**config.mk**
```make
export PLATFORM = asap7
export DESIGN_NAME = q_alu_seq
export DESIGN_NICKNAME = d
export VERILOG_FILES = /design/src/rtl/q_format_pkg.sv /design/src/rtl/q_alu_seq_div.sv /design/src/rtl/q_alu_seq.sv
export SDC_FILE = /design/constraint.sdc
export NUM_CORES = 1
export LEC_CHECK = 0
export ABC_AREA = 0
export BUFFER_PORTS_ARGS = -buffer_cell BUFx2_ASAP7_75t_R
export CAP_MARGIN = 30
export CELL_PAD_IN_SITES_DETAIL_PLACEMENT = 0
export CELL_PAD_IN_SITES_GLOBAL_PLACEMENT = 1
export CORE_ASPECT_RATIO = 1.75
export CORE_MARGIN = 1.5
export CORE_UTILIZATION = 51
export CORNER = TC
export CTS_BUF_LIST = BUFx2_ASAP7_75t_R
export CTS_CLUSTER_DIAMETER = 8
export DETAILED_ROUTE_END_ITERATION = 6
export PLACE_DENSITY_LB_ADDON = 0.1
export SYNTH_ARGS = -nofsm -noshare
export SYNTH_HDL_FRONTEND = slang
export SYNTH_SLANG_ARGS = --single-unit
```
**constraint.sdc**
```tcl
# times in ps, capacitances in fF
create_clock -name clk -period 1145 [get_ports clk]
set_input_delay 57.25 -clock clk [delete_from_list [all_inputs] [get_ports clk]]
set_output_delay 57.25 -clock clk [all_outputs]
set_load 0.5 [all_outputs]
```
**src/rtl/q_format_pkg.sv**
```systemverilog
// rtl/q_format_pkg.sv - shared encodings and default widths for the Q-format arithmetic unit
package q_format_pkg;

    localparam int Q_FIXED_BITS_DEF = 8;
    localparam int Q_FRAC_BITS_DEF  = 8;

    typedef enum logic [1:0] {
        OP_ADD = 2'b00,
        OP_SUB = 2'b01,
        OP_MUL = 2'b10,
        OP_DIV = 2'b11
    } q_op_e;

    typedef enum logic [1:0] {
        ST_IDLE = 2'b00,
        ST_DIV  = 2'b01,
        ST_DONE = 2'b10
    } q_state_e;

    // Largest positive Q value, zero-extended to xw bits
    function automatic logic [127:0] q_max_ext(input int w);
        return (128'd1 << (w - 1)) - 128'd1;
    endfunction

    // Most negative Q value as a magnitude, zero-extended to xw bits
    function automatic logic [127:0] q_min_mag(input int w);
        return 128'd1 << (w - 1);
    endfunction

endpackage

```
**src/rtl/q_alu_seq_div.sv**
```systemverilog
// rtl/q_alu_seq_div.sv - iterative restoring divider, one quotient bit per cycle
module q_div_seq #(
    parameter int N  = 24,
    parameter int DW = 16
) (
    input  logic          clk,
    input  logic          rst,
    input  logic          start,
    input  logic [N-1:0]  dividend,
    input  logic [DW-1:0] divisor,
    output logic [N-1:0]  quotient,
    output logic          done
);

    localparam int CW = $clog2(N + 1);

    logic [N-1:0]  dvd_q, quo_q, quo_d;
    logic [DW-1:0] dvs_q, rem_q, rem_d;
    logic [CW-1:0] cnt_q;
    logic [DW:0]   shifted;
    logic [DW+1:0] diff;
    logic          fits;

    // One restoring step: shift in the next dividend bit and subtract the divisor if it fits
    always_comb begin
        shifted = {rem_q, dvd_q[N-1]};
        diff    = {1'b0, shifted} - {2'b00, dvs_q};
        fits    = !diff[DW+1];
        rem_d   = fits ? diff[DW-1:0] : shifted[DW-1:0];
        quo_d   = {quo_q[N-2:0], fits};
    end

    // Load operands on start, then step until the down-counter reaches zero
    always_ff @(posedge clk) begin
        if (rst) begin
            dvd_q <= '0;
            dvs_q <= '0;
            rem_q <= '0;
            quo_q <= '0;
            cnt_q <= '0;
        end else if (start) begin
            dvd_q <= dividend;
            dvs_q <= divisor;
            rem_q <= '0;
            quo_q <= '0;
            cnt_q <= CW'(N);
        end else if (cnt_q != '0) begin
            dvd_q <= {dvd_q[N-2:0], 1'b0};
            rem_q <= rem_d;
            quo_q <= quo_d;
            cnt_q <= cnt_q - CW'(1);
        end
    end

    // The final step's quotient is presented while that step is being taken
    assign quotient = quo_d;
    assign done     = (cnt_q == CW'(1));

endmodule

```
**src/rtl/q_alu_seq.sv**
```systemverilog
// rtl/q_alu_seq.sv - sequential Q-format add/sub/mul/div unit with valid/ready handshake
module q_alu_seq
    import q_format_pkg::*;
#(
    parameter int FIXED_BITS      = Q_FIXED_BITS_DEF,
    parameter int FRACTIONAL_BITS = Q_FRAC_BITS_DEF,
    parameter int SATURATE        = 1,
    parameter int ROUND           = 1
) (
    input  logic                                  clk,
    input  logic                                  rst,
    input  logic                                  in_valid,
    output logic                                  in_ready,
    input  logic [FIXED_BITS+FRACTIONAL_BITS-1:0] a,
    input  logic [FIXED_BITS+FRACTIONAL_BITS-1:0] b,
    input  logic [1:0]                            op,
    output logic                                  out_valid,
    input  logic                                  out_ready,
    output logic [FIXED_BITS+FRACTIONAL_BITS-1:0] result,
    output logic                                  ovf,
    output logic                                  div0
);

    localparam int W  = FIXED_BITS + FRACTIONAL_BITS;
    localparam int F  = FRACTIONAL_BITS;
    localparam int N  = W + F;
    localparam int XW = 2 * W + F + 2;

    localparam logic [127:0]           MAX_EXT = q_max_ext(W);
    localparam logic [127:0]           MIN_MAG = q_min_mag(W);
    localparam logic signed [XW-1:0]   Q_MAX   = MAX_EXT[XW-1:0];
    localparam logic signed [XW-1:0]   Q_MIN   = -$signed(MIN_MAG[XW-1:0]);
    localparam logic signed [XW-1:0]   HALF    = (F > 0) ? (XW'(1) << (F - 1)) : '0;

    // Returns {overflow, W-bit result} after clamping or wrapping an exact value
    function automatic logic [W:0] fit(input logic signed [XW-1:0] v);
        logic         o;
        logic [W-1:0] r;
        o = (v > Q_MAX) || (v < Q_MIN);
        if (SATURATE != 0 && v > Q_MAX)      r = Q_MAX[W-1:0];
        else if (SATURATE != 0 && v < Q_MIN) r = Q_MIN[W-1:0];
        else                                 r = v[W-1:0];
        return {o, r};
    endfunction

    q_state_e             state_q, state_d;
    logic [W-1:0]         result_q, result_d;
    logic                 ovf_q, ovf_d, div0_q, div0_d, out_valid_q, out_valid_d;
    logic                 neg_q, neg_d;
    logic                 accept, div_start, div_done;
    logic [N-1:0]         div_quo;
    logic [W-1:0]         a_mag, b_mag;
    logic signed [XW-1:0] sa, sb, prod, arith_v, div_v;
    logic [W:0]           arith_fit, div_fit;
    q_op_e                op_e;

    assign op_e     = q_op_e'(op);
    assign in_ready = !rst && (state_q == ST_IDLE || (state_q == ST_DONE && out_ready));
    assign accept   = in_valid && in_ready;
    assign a_mag    = a[W-1] ? (~a + W'(1)) : a;
    assign b_mag    = b[W-1] ? (~b + W'(1)) : b;

    q_div_seq #(.N(N), .DW(W)) u_div (
        .clk      (clk),
        .rst      (rst),
        .start    (div_start),
        .dividend ({a_mag, {F{1'b0}}}),
        .divisor  (b_mag),
        .quotient (div_quo),
        .done     (div_done)
    );

    // Exact single-cycle results for add/sub/mul and the signed divider quotient
    always_comb begin
        sa   = {{(XW-W){a[W-1]}}, a};
        sb   = {{(XW-W){b[W-1]}}, b};
        prod = sa * sb;
        if (ROUND != 0) prod = prod + HALF;
        case (op_e)
            OP_ADD:  arith_v = sa + sb;
            OP_SUB:  arith_v = sa - sb;
            OP_MUL:  arith_v = prod >>> F;
            default: arith_v = '0;
        endcase
        div_v     = neg_q ? -$signed({{(XW-N){1'b0}}, div_quo})
                          : $signed({{(XW-N){1'b0}}, div_quo});
        arith_fit = fit(arith_v);
        div_fit   = fit(div_v);
    end

    // Handshake FSM: drain DONE, finish DIV, then let a new accept override
    always_comb begin
        state_d     = state_q;
        result_d    = result_q;
        ovf_d       = ovf_q;
        div0_d      = div0_q;
        out_valid_d = out_valid_q;
        neg_d       = neg_q;
        div_start   = 1'b0;
        if (state_q == ST_DONE && out_ready) begin
            out_valid_d = 1'b0;
            state_d     = ST_IDLE;
        end
        if (state_q == ST_DIV && div_done) begin
            {ovf_d, result_d} = div_fit;
            div0_d      = 1'b0;
            out_valid_d = 1'b1;
            state_d     = ST_DONE;
        end
        if (accept) begin
            if (op_e == OP_DIV && b == '0) begin
                result_d    = '0;
                ovf_d       = 1'b0;
                div0_d      = 1'b1;
                out_valid_d = 1'b1;
                state_d     = ST_DONE;
            end else if (op_e == OP_DIV) begin
                neg_d       = a[W-1] ^ b[W-1];
                div_start   = 1'b1;
                out_valid_d = 1'b0;
                state_d     = ST_DIV;
            end else begin
                {ovf_d, result_d} = arith_fit;
                div0_d      = 1'b0;
                out_valid_d = 1'b1;
                state_d     = ST_DONE;
            end
        end
    end

    // State and registered outputs; reset drops any pending result
    always_ff @(posedge clk) begin
        if (rst) begin
            state_q     <= ST_IDLE;
            result_q    <= '0;
            ovf_q       <= 1'b0;
            div0_q      <= 1'b0;
            out_valid_q <= 1'b0;
            neg_q       <= 1'b0;
        end else begin
            state_q     <= state_d;
            result_q    <= result_d;
            ovf_q       <= ovf_d;
            div0_q      <= div0_d;
            out_valid_q <= out_valid_d;
            neg_q       <= neg_d;
        end
    end

    assign out_valid = out_valid_q;
    assign result    = result_q;
    assign ovf       = ovf_q;
    assign div0      = div0_q;

endmodule

```
# ---- After elaboration in Yosys (flattened, before gate mapping)
# Index checks and enable logic that the tools add are counted.
dict set report totals {
  regBits 98
  latchBits 0
  ramBits 0
  romBits 0
  in_bits 38
  output_inout_bits 20
  wordCells 91
  mem_count 0
}
dict set report op_classes {
  add_sub_neg 8
  multipliers 1
  div 0
  order_cmp 4
  eq_ne 6
  shift 0
  n_mux 38
  n_bitwise 4
  n_reduce_logical 18
}
# op count
set op_table {}
lappend op_table {{16-bit two-way mux} 11}
lappend op_table {{42-bit one-hot mux with 3 select lines} 1}
lappend op_table {{42-bit by 16-bit greater-than comparator with 1-bit output (second input constant)} 2}
lappend op_table {{42-bit by 16-bit less-than comparator with 1-bit output (second input constant)} 2}
lappend op_table {{24-bit two-way mux} 2}
lappend op_table {{42-bit two-way mux} 1}
lappend op_table {{24-bit negation with 42-bit output} 1}
lappend op_table {{32-bit by 9-bit adder with 33-bit output (second input constant)} 1}
lappend op_table {{16-bit by 1-bit adder with 16-bit output (second input constant)} 2}
lappend op_table {{16-bit by 16-bit multiplier with 32-bit output} 1}
lappend op_table {{16-bit inverter} 2}
lappend op_table {{17-bit by 16-bit subtractor with 18-bit output} 1}
lappend op_table {{16-bit by 16-bit adder with 17-bit output} 1}
lappend op_table {{16-bit by 16-bit subtractor with 17-bit output} 1}
lappend op_table {{16-bit zero test} 1}
lappend op_table {{1-bit two-way mux} 16}
lappend op_table {{2-bit two-way mux} 5}
lappend op_table {{5-bit two-way mux} 2}
lappend op_table {{2-bit == test (second input constant)} 3}
lappend op_table {{5-bit by 1-bit == test with 1-bit output (second input constant)} 1}
lappend op_table {{1-bit logical AND} 5}
lappend op_table {{5-bit nonzero test} 1}
lappend op_table {{5-bit by 1-bit subtractor with 5-bit output (second input constant)} 1}
lappend op_table {{2-bit by 1-bit == test with 1-bit output (second input constant)} 2}
lappend op_table {{9 further kinds} 13}

# ---- Longest topological paths before layout
# Gate-level depths: netlist (run 1).
dict set report logic_depth {
  depth_word 11
  ltp_mapped 32
  depth_no_buf 29
}

# ---- By module
# Synthesis (run 1) repeated with hierarchy kept, for this count alone.
dict set report hier_totals {
  cells_unflattened 2404
  hier_area_um2 272.544
}
# module instances cells_per_inst area_each_um2 seq_area_each_um2
set by_module_without_submodules {}
lappend by_module_without_submodules {q_alu_seq 1 1856 203.099 6.124}
lappend by_module_without_submodules {q_div_seq 1 548 69.445 24.494}

# ---- Worst setup path before layout (run 1)
# No wires, ideal clock.
dict set report synth_path {
  kind {input to register}
  startpoint {in b[6]}
  endpoint {reg ovf_q (netlist: ovf)}
  setup_ps 17.8
  arrival_time_ps 1063.3
  required_time_ps 1127.2
  setup_slack_ps 63.9
  cell_stages 31
  path_buffers 5
  path_cell_list {BUFx2 BUFx2 BUFx2 AND2x2 FAx1 INVx1 FAx1 BUFx2 OR2x2 NOR2x1 FAx1 XNOR2x2 FAx1 MAJx2 FAx1 MAJx2 MAJx2 AO211x2 AO21x1 AO21x1 OA211x2 OA21x2 OA21x2 OR3x1 AND3x1 OA211x2 OA211x2 AO21x2 BUFx3 NAND2x1 OA21x2}
}
dict set report synth_via {
  elab_chain_len 8
  elab_cells_between_ends 13
  classes_between {add/sub (3); mul (1); order compare (2); mux (4); reduce/logical (3)}
}
# item line_no
set synth_lines {}
lappend synth_lines {{start, declared} q_alu_seq.sv:15} ;# input logic [FIXED_BITS+FRACTIONAL_BITS-1:0] b,
lappend synth_lines {{16-bit by 16-bit multiplier with 32-bit output} q_alu_seq.sv:77} ;# prod = sa * sb;
lappend synth_lines {{32-bit by 9-bit adder with 33-bit output} q_alu_seq.sv:78} ;# if (ROUND != 0) prod = prod + HALF;
lappend synth_lines {{42-bit one-hot mux with 3 select lines} q_alu_seq.sv:79} ;# case (op_e)
lappend synth_lines {{42-bit by 16-bit greater-than comparator with 1-bit output or 42-bit by 16-bit less-than comparator with 1-bit output (tied branches)} q_alu_seq.sv:39} ;# o = (v > Q_MAX) || (v < Q_MIN);
lappend synth_lines {{1-bit logical OR} q_alu_seq.sv:39}
lappend synth_lines {{1-bit two-way mux} q_alu_seq.sv:117} ;# end else if (op_e == OP_DIV) begin
lappend synth_lines {{1-bit two-way mux *} q_alu_seq.sv:111} ;# if (op_e == OP_DIV && b == '0) begin
lappend synth_lines {{1-bit two-way mux *} q_alu_seq.sv:110} ;# if (accept) begin
lappend synth_lines {{end signal, assigned} q_alu_seq.sv:143} ;# ovf_q <= ovf_d;
lappend synth_lines {{end, declared} q_alu_seq.sv:48} ;# logic ovf_q, ovf_d, div0_q, div0_d, out_valid_q, out_valid_d;
# Every way passes the cells marked *; elsewhere a longest branch is shown, timed or not.
# A chain may end at the register's enable or synchronous reset.

# ---- Worst setup path in the final report (run 1)
dict set report layout_path {
  startpoint {in b[4]}
  endpoint {reg result_q[9] (netlist: result[9])}
}
dict set report layout_via {
  elab_chain_len 9
  elab_cells_between_ends 14
  classes_between {add/sub (3); mul (1); order compare (2); mux (6); reduce/logical (2)}
}
# item line_no
set layout_lines {}
lappend layout_lines {{16-bit by 16-bit multiplier with 32-bit output} q_alu_seq.sv:77}
lappend layout_lines {{32-bit by 9-bit adder with 33-bit output} q_alu_seq.sv:78}
lappend layout_lines {{42-bit one-hot mux with 3 select lines} q_alu_seq.sv:79}
lappend layout_lines {{42-bit by 16-bit less-than comparator with 1-bit output} q_alu_seq.sv:41} ;# else if (SATURATE != 0 && v < Q_MIN) r = Q_MIN[W-1:0];
lappend layout_lines {{16-bit two-way mux} q_alu_seq.sv:41}
lappend layout_lines {{16-bit two-way mux} q_alu_seq.sv:40} ;# if (SATURATE != 0 && v > Q_MAX) r = Q_MAX[W-1:0];
lappend layout_lines {{16-bit two-way mux} q_alu_seq.sv:117}
lappend layout_lines {{16-bit two-way mux *} q_alu_seq.sv:111}
lappend layout_lines {{16-bit two-way mux *} q_alu_seq.sv:110}
lappend layout_lines {{end signal, assigned} q_alu_seq.sv:142} ;# result_q <= result_d;
lappend layout_lines {{end, declared} q_alu_seq.sv:47} ;# logic [W-1:0] result_q, result_d;
# Marked as above.

==> flow_metrics.py, run 1 <==
metrics = {
    "floorplanning": {
        "fp.dieH_um": 33.3,
        "rows": 111,
        "ios": 58,
        "coreArea_um2": 518,
        "die_x_um": 20.3,
        "start_util": 0.517,
        "dieArea_um2": 676,
    },
    "logic_synthesis": {
        "synthesis.area_um2": 268,
        "avgSynthCellArea_um2": 0.111,
        "ys_types": 42,
        "syn-num-nets": 2679,
        "synth.yosys.seq_area_share": 0.106,
        "synthTopCellsByArea": "FAx1 (18%), DFFHQNx1 (11%), XNOR2x2 (10%), AND2x2 (9.8%), INVx1 (8.0%)",
        "synth_top_area_share": 0.182,
        "ys_ff_latch": 97,
        "synth_flop_cell": "DFFHQNx1",
        "yosysTopAreaCell": "FAx1",
        "yosys_warnings": 1,
        "netlist_instances": 2403,
        "synthArstFlopShare": 0,
    },
    "clocking": {
        "cts_resized": 0,
        "cts-buffers-inserted": 9,
        "clk_latency_ps": 77,
        "cts.reportedPaths.clkPinSlew_ps": 51,
        "cts.sinks": 97,
        "cts.hold.buffers_added": 1,
        "cts_tree": "built",
        "cts-htree-levels": 3,
        "cts_root_buf": "BUFx2",
        "postCtsSetupBuffers": 0,
        "clk_path_buf_depth": 2,
    },
    "global_route": {
        "grt_usage": 0.118,
        "grt_max_degree": 42,
        "grt_pass1_vias": 18800,
        "gr-total-overflow": 0,
        "grt_pass1_wl_mm": 10.1,
    },
    "hold_path": {
        "hold_class": "in -> reg",
    },
    "final_layout": {
        "drive_gt1_frac": 0.412,
        "nNetsFinal": 2659,
        "synthToLayoutAreaGrowth_pct": 2.29,
        "num-fill-cells": 2992,
        "diodes": 0,
    },
    "route": {
        "route.vias.total": 19100,
        "drt_iter0_markers": 401,
        "ant_nets": 0,
        "post_drt_wl_per_cell_um": 2.50,
        "via_per_inst": 7.33,
        "dr.pass1.iters": 4,
        "drcViolationCount": 0,
        "wirelength_mm": 6.54,
    },
    "worst_setup_path": {
        "crit_path_end_kind": "register",
        "crit_type": "in -> reg",
        "worstPathArrival_ps": 1122,
        "required_ps": 1201,
        "cp_max_fo": 18,
        "critPathLaunchType": "primary input",
    },
    "timing": {
        "whs_ps": 18.3,
        "setup_tns_ps": 0,
        "finClkSkew_ps": 8.70,
        "worst_pin_slew_ps": 236,
        "post-route-period-util": 0.931,
        "drv_slew": 0,
        "rsz0062_at_grt": "no",
        "setup_viol": 0,
        "min_period_ps": 1066,
        "relSlewSlack": 0.264,
        "fmax_mhz": 938,
        "report.final.hold_viol_count": 0,
    },
    "job": {
        "cap_violations": 0,
    },
    "place": {
        "dpl.hpwl_mm": 5.44,
        "port_buffers": 57,
        "place.gp.congestion": 0.595,
    },
    "outcome": {
        "outcome": "finished, final reports clean",
    },
}
-- metrics by stage --
stage / setup slack, ps / utilization / cell area (µm²) / cells
6_report: 78.7 / 0.528 / 274 / 2610
2_1_floorplan: 63.9 / - / 268 / 2403
4_1_cts: 95.2 / 0.528 / 274 / 2610
5_1_grt: 58.2 / 0.528 / 274 / 2610
3_3_place_gp: 15.1 / 0.526 / 272 / 2593
3_5_place_dp: 17.6 / 0.526 / 272 / 2593
-- path summary, 6_finish.rpt --
path | start | endpoint | slack, ps | depth (start not counted)
setup reg to reg | u_div.rem_q[10]$_SDFFE_PP0P_ | result[9]$_SDFF_PP0_ | 531 | 15
setup / recovery | b[4] | result[9]$_SDFF_PP0_ | 79 | 27
hold / removal | out_ready | state_q[1]$_SDFFE_PP0P_ | 18 | 4
hold reg to reg | u_div.dvs_q[15]$_SDFFE_PP0P_ | u_div.dvs_q[15]$_SDFFE_PP0P_ | 59 | 1
-- cell usage after synthesis (all sizes together) (5+ instances only) --
library cell	n
AO22	5
AO221	12
BUF	142
AOI21	32
AND4	27
XOR2	64
AND5	7
AOI211	13
INV	488
FA	238
NOR2	57
AND2	303
NAND3	5
OA21	87
NAND2	121
AOI22	9
OA211	87
OR4	17
DFFHQN	97
OA33	5
AND3	51
OR2	34
OAI21	18
XNOR2	176
AO21	139
OR3	58
MAJ	86
-- cell usage in the layout (no fill, tap or decap), types with 49 or more instances in the layout --
| cell | count |
|---|---|
| NOR2x1 | 57 |
| AND3x1 | 50 |
| XOR2x2 | 64 |
| OA211x2 | 87 |
| DFFHQNx1 | 97 |
| FAx1 | 238 |
| BUFx3 | 49 |
| NAND2x1 | 121 |
| BUFx2 | 67 |
| AND2x2 | 301 |
| MAJx2 | 86 |
| OA21x2 | 87 |
| XNOR2x2 | 174 |
| INVx1 | 488 |
| OR3x1 | 58 |
| AO21x1 | 137 |
-- kinds of logic after synthesis --
| family | after synthesis | synth area share |
|---|---|---|
| fa+ha+maj | 324 | 0.224 |
| simple gates | 687 | 0.231 |
| buf+inv | 630 | 0.120 |
| compound gates | 425 | 0.176 |
| flops | 97 | 0.106 |
| xor+xnor | 240 | 0.144 |
-- routing by layer --
metal	GRT usage	vias up	share of wire	wire (µm)
M7	0	-	0	0
M6	0	0	0	0
M5	0.0230	0	0.024	159
M4	0.0114	86	0.059	385
M3	0.301	832	0.61	3970
M2	0.223	11200	0.31	2020
M1	-	6990	-	-
-- layout make-up --
| type | count | area (µm²) | share of cell area |
|---|---|---|---|
| Multi-Input combinational cell | 1676 | 207 | 0.757 |
| Tap cell | 222 | 6.47 | 0.0237 |
| Sequential cell | 97 | 28.3 | 0.103 |
| Timing Repair Buffer | 111 | 9.10 | 0.0332 |
| Inverter | 488 | 21.3 | 0.0780 |
| Clock buffer | 9 | 0.656 | 0.00240 |
| Clock inverter | 7 | 0.569 | 0.00208 |
-- registers in the layout, indices dropped and copies added (netlist names) --
signal       cells
div0             1
neg_q            1
ovf              1
result          16
state_q          2
u_div.cnt_q      5
u_div.dvd_q     16
u_div.dvs_q     16
u_div.quo_q     23
u_div.rem_q     16
-- worst max-delay path: stages --
cell,delay [ps]
BUFx2,37
BUFx6f,37
NAND2x1,34
FAx1,84
XOR2x2,49
XNOR2x2,37
FAx1,51
INVx1,17
FAx1,41
INVx1,20
FAx1,42
INVx1,20
FAx1,83
XNOR2x2,59
OR3x1,30
OA211x2,39
AO21x1,28
OA211x2,43
AO21x1,25
XNOR2x2,30
NAND2x1,8
OA211x2,44
OR3x1,35
OR4x1,36
OA31x2,44
OA33x2,55
AOI21x1,13
Power of run 1 is left out: the tool's default activity adds up to more than one toggle a clock period on the data nets, which glitch-free logic cannot reach.
==> run 2: changes to the inputs <==
==> constraint.sdc (replaced) <==
# times in ps, capacitances in fF
create_clock -name clk -period 1145 [get_ports clk]
set_input_delay 114.5 -clock clk [delete_from_list [all_inputs] [get_ports clk]]
set_output_delay 114.5 -clock clk [all_outputs]
set_load 0.5 [all_outputs]
==> run 2 against run 1 <==
Net effect:
- worst hold slack better by 42 ps
- register-to-register slack worse by 4 ps
- global-route usage is 0.11 points lower
- largest cell class unchanged
- critical path depth is 1 lower
- flip-flop and latch count stayed put
- die area stayed put
==> flow_metrics.py, run 2 (synthesis gave the netlist of run 1 again) <==
metrics = {
    "worst_setup_path": {
        "crit_slowest_cell": "FAx1",
        "required_ps": 1199,
        "cp_common_cell": "FAx1",
        "crit_type": "in -> reg",
        "critPathLaunchType": "primary input",
        "max_stage_delay_ps": 83,
        "crit_path_end_kind": "register",
        "cp_max_fo": 17,
        "worstPathArrival_ps": 1138,
    },
    "timing": {
        "min_period_ps": 1084,
        "worst_pin_slew_ps": 228,
        "drv_slew": 0,
        "post-route-period-util": 0.946,
        "fmax_mhz": 923,
        "setup_tns_ps": 0,
        "relSlewSlack": 0.286,
        "finClkSkew_ps": 8.54,
        "setup_viol": 0,
        "report.final.hold_viol_count": 0,
        "rsz0062_at_grt": "no",
    },
    "final_layout": {
        "synthToLayoutAreaGrowth_pct": 3.01,
        "nNetsFinal": 2680,
        "final_common_cell": "INVx1",
        "final_cell_mix": "INVx1 (488), AND2x2 (301), FAx1 (238)",
        "instances_no_fill": 2629,
        "largest_reg_flops": 23,
        "regMostFlops": "u_div.quo_q",
        "diodes": 0,
        "drive_gt1_frac": 0.416,
        "num-fill-cells": 3025,
    },
    "global_route": {
        "grt_most_used_layer": "M3",
        "grt_max_degree": 42,
        "gr-total-overflow": 0,
        "grt_pass1_wl_mm": 9.98,
        "grt_usage": 0.117,
        "grtUsagem2": 0.222,
        "m3_usage": 0.299,
        "grt_pass1_vias": 18600,
        "use_m4": 0.0111,
    },
    "clocking": {
        "cts_tree": "built",
        "clk_latency_ps": 75,
        "cts.reportedPaths.clkPinSlew_ps": 48,
        "cts_root_buf": "BUFx2",
        "cts-buffers-inserted": 9,
        "cts-htree-levels": 3,
        "clk_path_buf_depth": 2,
        "cts_resized": 0,
        "cts.sinks": 97,
        "cts.hold.buffers_added": 0,
        "postCtsSetupBuffers": 0,
    },
    "route": {
        "wirelength_mm": 6.50,
        "route.vias.total": 19300,
        "via_per_inst": 7.35,
        "drt_iter0_markers": 373,
        "dr.pass1.iters": 4,
        "ant_nets": 0,
        "post_drt_wl_per_cell_um": 2.47,
        "drcViolationCount": 0,
    },
    "place": {
        "port_buffers": 57,
        "place.gp.congestion": 0.590,
        "dpl.hpwl_mm": 5.49,
        "place_inst": 2615,
    },
    "floorplanning": {
        "ios": 58,
        "rows": 111,
        "coreArea_um2": 518,
        "dieArea_um2": 676,
        "fp.dieH_um": 33.3,
        "die_x_um": 20.3,
        "start_util": 0.517,
    },
    "outcome": {
        "outcome": "finished, final reports clean",
    },
    "job": {
        "cap_violations": 0,
    },
    "hold_path": {
        "hold_class": "reg -> reg",
    },
}
run 2: changes by cell type in the layout (fill, tap and decap cells not counted):
cell,change
INVx6,-1
BUFx6f,+5
INVx4,+1
INVx5,-2
INVx2,-1
BUFx3,+17
run 2: stage by stage:
stage | hold slack [ps] | setup WS (ps) | instance area [µm²] | util
4_1_cts | 57.3 | 67.1 | 276 | 0.532
5_1_grt | 53.5 | 21.4 | 276 | 0.532
2_1_floorplan | 58.2 | 6.66 | 268 | -
6_report | 60.6 | 61.4 | 276 | 0.532
3_5_place_dp | 61.0 | -8.59 | 275 | 0.530
3_3_place_gp | 61.2 | 2.62 | 275 | 0.530
run 2: worst paths after layout:
path / startpoint / depth (start not counted) / slack [ps] / endpoint
hold / removal: u_div.rem_q[5]$_SDFFE_PP0P_ / 1 / 61 / u_div.rem_q[5]$_SDFFE_PP0P_
hold reg to reg: u_div.rem_q[5]$_SDFFE_PP0P_ / 1 / 61 / u_div.rem_q[5]$_SDFFE_PP0P_
setup reg to reg: u_div.rem_q[10]$_SDFFE_PP0P_ / 15 / 527 / result[8]$_SDFF_PP0_
setup / recovery: b[4] / 26 / 61 / result[8]$_SDFF_PP0_
run 2: final cells by class:
class	count	area, µm²	share of cell area
clock buffers	10	0.729	0.00265
well taps	222	6.47	0.0235
clock inverters	4	0.277	0.00101
flip-flops and latches	97	28.3	0.103
repair buffers	132	11.2	0.0408
multi-input cells	1676	207	0.752
inverters	488	21.3	0.0775
run 2: critical path, delay by kind of cell:
kind            cells  cell delay [ps]
fa+ha+maj           5              295
compound gates      8              287
xor+xnor            4              173
simple gates        5              157
buf+inv             4               90
run 2: metal layers:
metal / wire [µm] / vias to the layer above
M7: 0 / -
M6: 0 / 0
M5: 123 / 0
M4: 368 / 72
M3: 3960 / 868
M2: 2050 / 11400
M1: - / 7029
Power of run 2 is left out for the same reason.
==> run 3: changes to the inputs <==
--- a/config.mk
+++ b/config.mk
@@ -18,6 +18,8 @@
 export CTS_CLUSTER_DIAMETER = 8
 export DETAILED_ROUTE_END_ITERATION = 6
 export PLACE_DENSITY_LB_ADDON = 0.1
+export RECOVER_POWER = 50
+export REMOVE_ABC_BUFFERS = 1
 export SYNTH_ARGS = -nofsm -noshare
 export SYNTH_HDL_FRONTEND = slang
 export SYNTH_SLANG_ARGS = --single-unit
==> run 3 against run 2 <==
Net effect:
- routed wire length grew 1.8%
- core utilization is essentially flat
- setup slack lost 9.8 ps
- worst hold slack lost 1.5 ps
- global-route usage grew 0.14 points
- highest routed layer unchanged
- maximum frequency shrank 0.90%
==> flow_metrics.py, run 3 (synthesis gave the netlist of run 1 again) <==
metrics = {
    "worst_setup_path": {
        "cp_max_fo": 17,
        "required_ps": 1200,
        "crit_slowest_cell": "FAx1",
        "worstPathArrival_ps": 1148,
        "cp_common_cell": "FAx1",
        "ff2ff_path_depth": 15,
        "path_depth": 26,
        "max_stage_delay_ps": 97,
        "critPathBufInv": 3,
        "critPathLaunchType": "primary input",
        "crit_type": "in -> reg",
        "crit_path_end_kind": "register",
        "crit_family": "adder cells",
    },
    "global_route": {
        "grtUsagem2": 0.227,
        "grt_most_used_layer": "M3",
        "m3_usage": 0.301,
        "grt_max_degree": 41,
        "use_m4": 0.00945,
        "grt_pass1_wl_mm": 10.1,
        "gr-total-overflow": 0,
        "grt_usage": 0.118,
        "grt_pass1_vias": 18600,
    },
    "floorplanning": {
        "dieArea_um2": 676,
        "coreArea_um2": 518,
        "rows": 111,
        "ios": 58,
        "start_util": 0.517,
        "fp.dieH_um": 33.3,
        "die_x_um": 20.3,
    },
    "clocking": {
        "cts.reportedPaths.clkPinSlew_ps": 53,
        "cts.hold.buffers_added": 0,
        "cts_root_buf": "BUFx2",
        "cts_resized": 0,
        "cts_tree": "built",
        "postCtsSetupBuffers": 0,
        "cts-buffers-inserted": 9,
        "cts-htree-levels": 3,
        "clk_latency_ps": 76,
        "cts.sinks": 97,
        "clk_path_buf_depth": 2,
    },
    "job": {
        "cap_violations": 0,
    },
    "final_layout": {
        "regMostFlops": "u_div.quo_q",
        "synthToLayoutAreaGrowth_pct": 3.04,
        "final_cell_mix": "INVx1 (488), AND2x2 (301), FAx1 (238)",
        "largest_reg_flops": 23,
        "final_common_cell": "INVx1",
        "nNetsFinal": 2679,
        "diodes": 0,
        "drive_gt1_frac": 0.416,
    },
    "timing": {
        "drv_slew": 0,
        "min_period_ps": 1093,
        "rsz0062_at_grt": "no",
        "post-route-period-util": 0.955,
        "report.final.hold_viol_count": 0,
        "setup_viol": 0,
        "whs_ps": 59.1,
        "fmax_mhz": 915,
        "finClkSkew_ps": 8.36,
        "relSlewSlack": 0.304,
        "worst_pin_slew_ps": 223,
    },
    "route": {
        "route.vias.total": 19300,
        "wl_m4_um": 341,
        "post_drt_wl_per_cell_um": 2.52,
        "dr.pass1.iters": 6,
        "wl_m2_mm": 2.10,
        "ant_nets": 0,
        "via_per_inst": 7.35,
        "wirelength_mm": 6.62,
        "drt_iter0_markers": 373,
        "drcViolationCount": 0,
        "wl_m3_mm": 4.03,
    },
    "place": {
        "port_buffers": 57,
        "dpl.hpwl_mm": 5.56,
        "place.gp.congestion": 0.603,
    },
    "hold_path": {
        "holdPathStages": 3,
        "hold_class": "in -> reg",
    },
    "outcome": {
        "outcome": "finished, final reports clean",
    },
}
[run 3: final timing paths]
kind / slack [ps] / startpoint / end
worst max-delay path: 52 / b[7] / result[0]$_SDFF_PP0_
worst min-delay path: 59 / out_ready / state_q[1]$_SDFFE_PP0P_
worst min register to register: 60 / u_div.rem_q[3]$_SDFFE_PP0P_ / u_div.rem_q[3]$_SDFFE_PP0P_
worst max register to register: 520 / u_div.rem_q[10]$_SDFFE_PP0P_ / result[9]$_SDFF_PP0_
[run 3: per-stage QoR]
stage | utilization | setup slack, ps | instances | setup TNS [ps] | cell area, µm²
after floorplan | - | 32.8 | 2261 | 0 | 257
final | 0.532 | 51.5 | 2630 | 0 | 276
after global placement | 0.530 | -13.4 | 2614 | -108 | 274
after detailed placement | 0.530 | -24.6 | 2614 | -333 | 274
after global routing | 0.532 | 23.2 | 2630 | 0 | 276
after CTS | 0.532 | 57.2 | 2630 | 0 | 276
[run 3: final cells by class]
class | count | area, µm²
fill | 2990 | 242
timing repair buffer | 131 | 10.9
clock buffer | 10 | 0.729
clock inverter | 6 | 0.729
sequential | 97 | 28.3
multi-input combinational | 1676 | 207
tap | 222 | 6.47
inverter | 488 | 21.3
[run 3: tightest hold or removal path, delay by kind of cell]
kind            cells  cell delay [ps]
compound gates      2               28
buf+inv             1               14
[run 3: routing by layer]
metal,vias to the layer above,share of wire
M1,7034,-
M2,11400,0.32
M3,775,0.61
M4,90,0.052
M5,0,0.023
M6,0,0
M7,-,0
Power of run 3 is left out for the same reason.
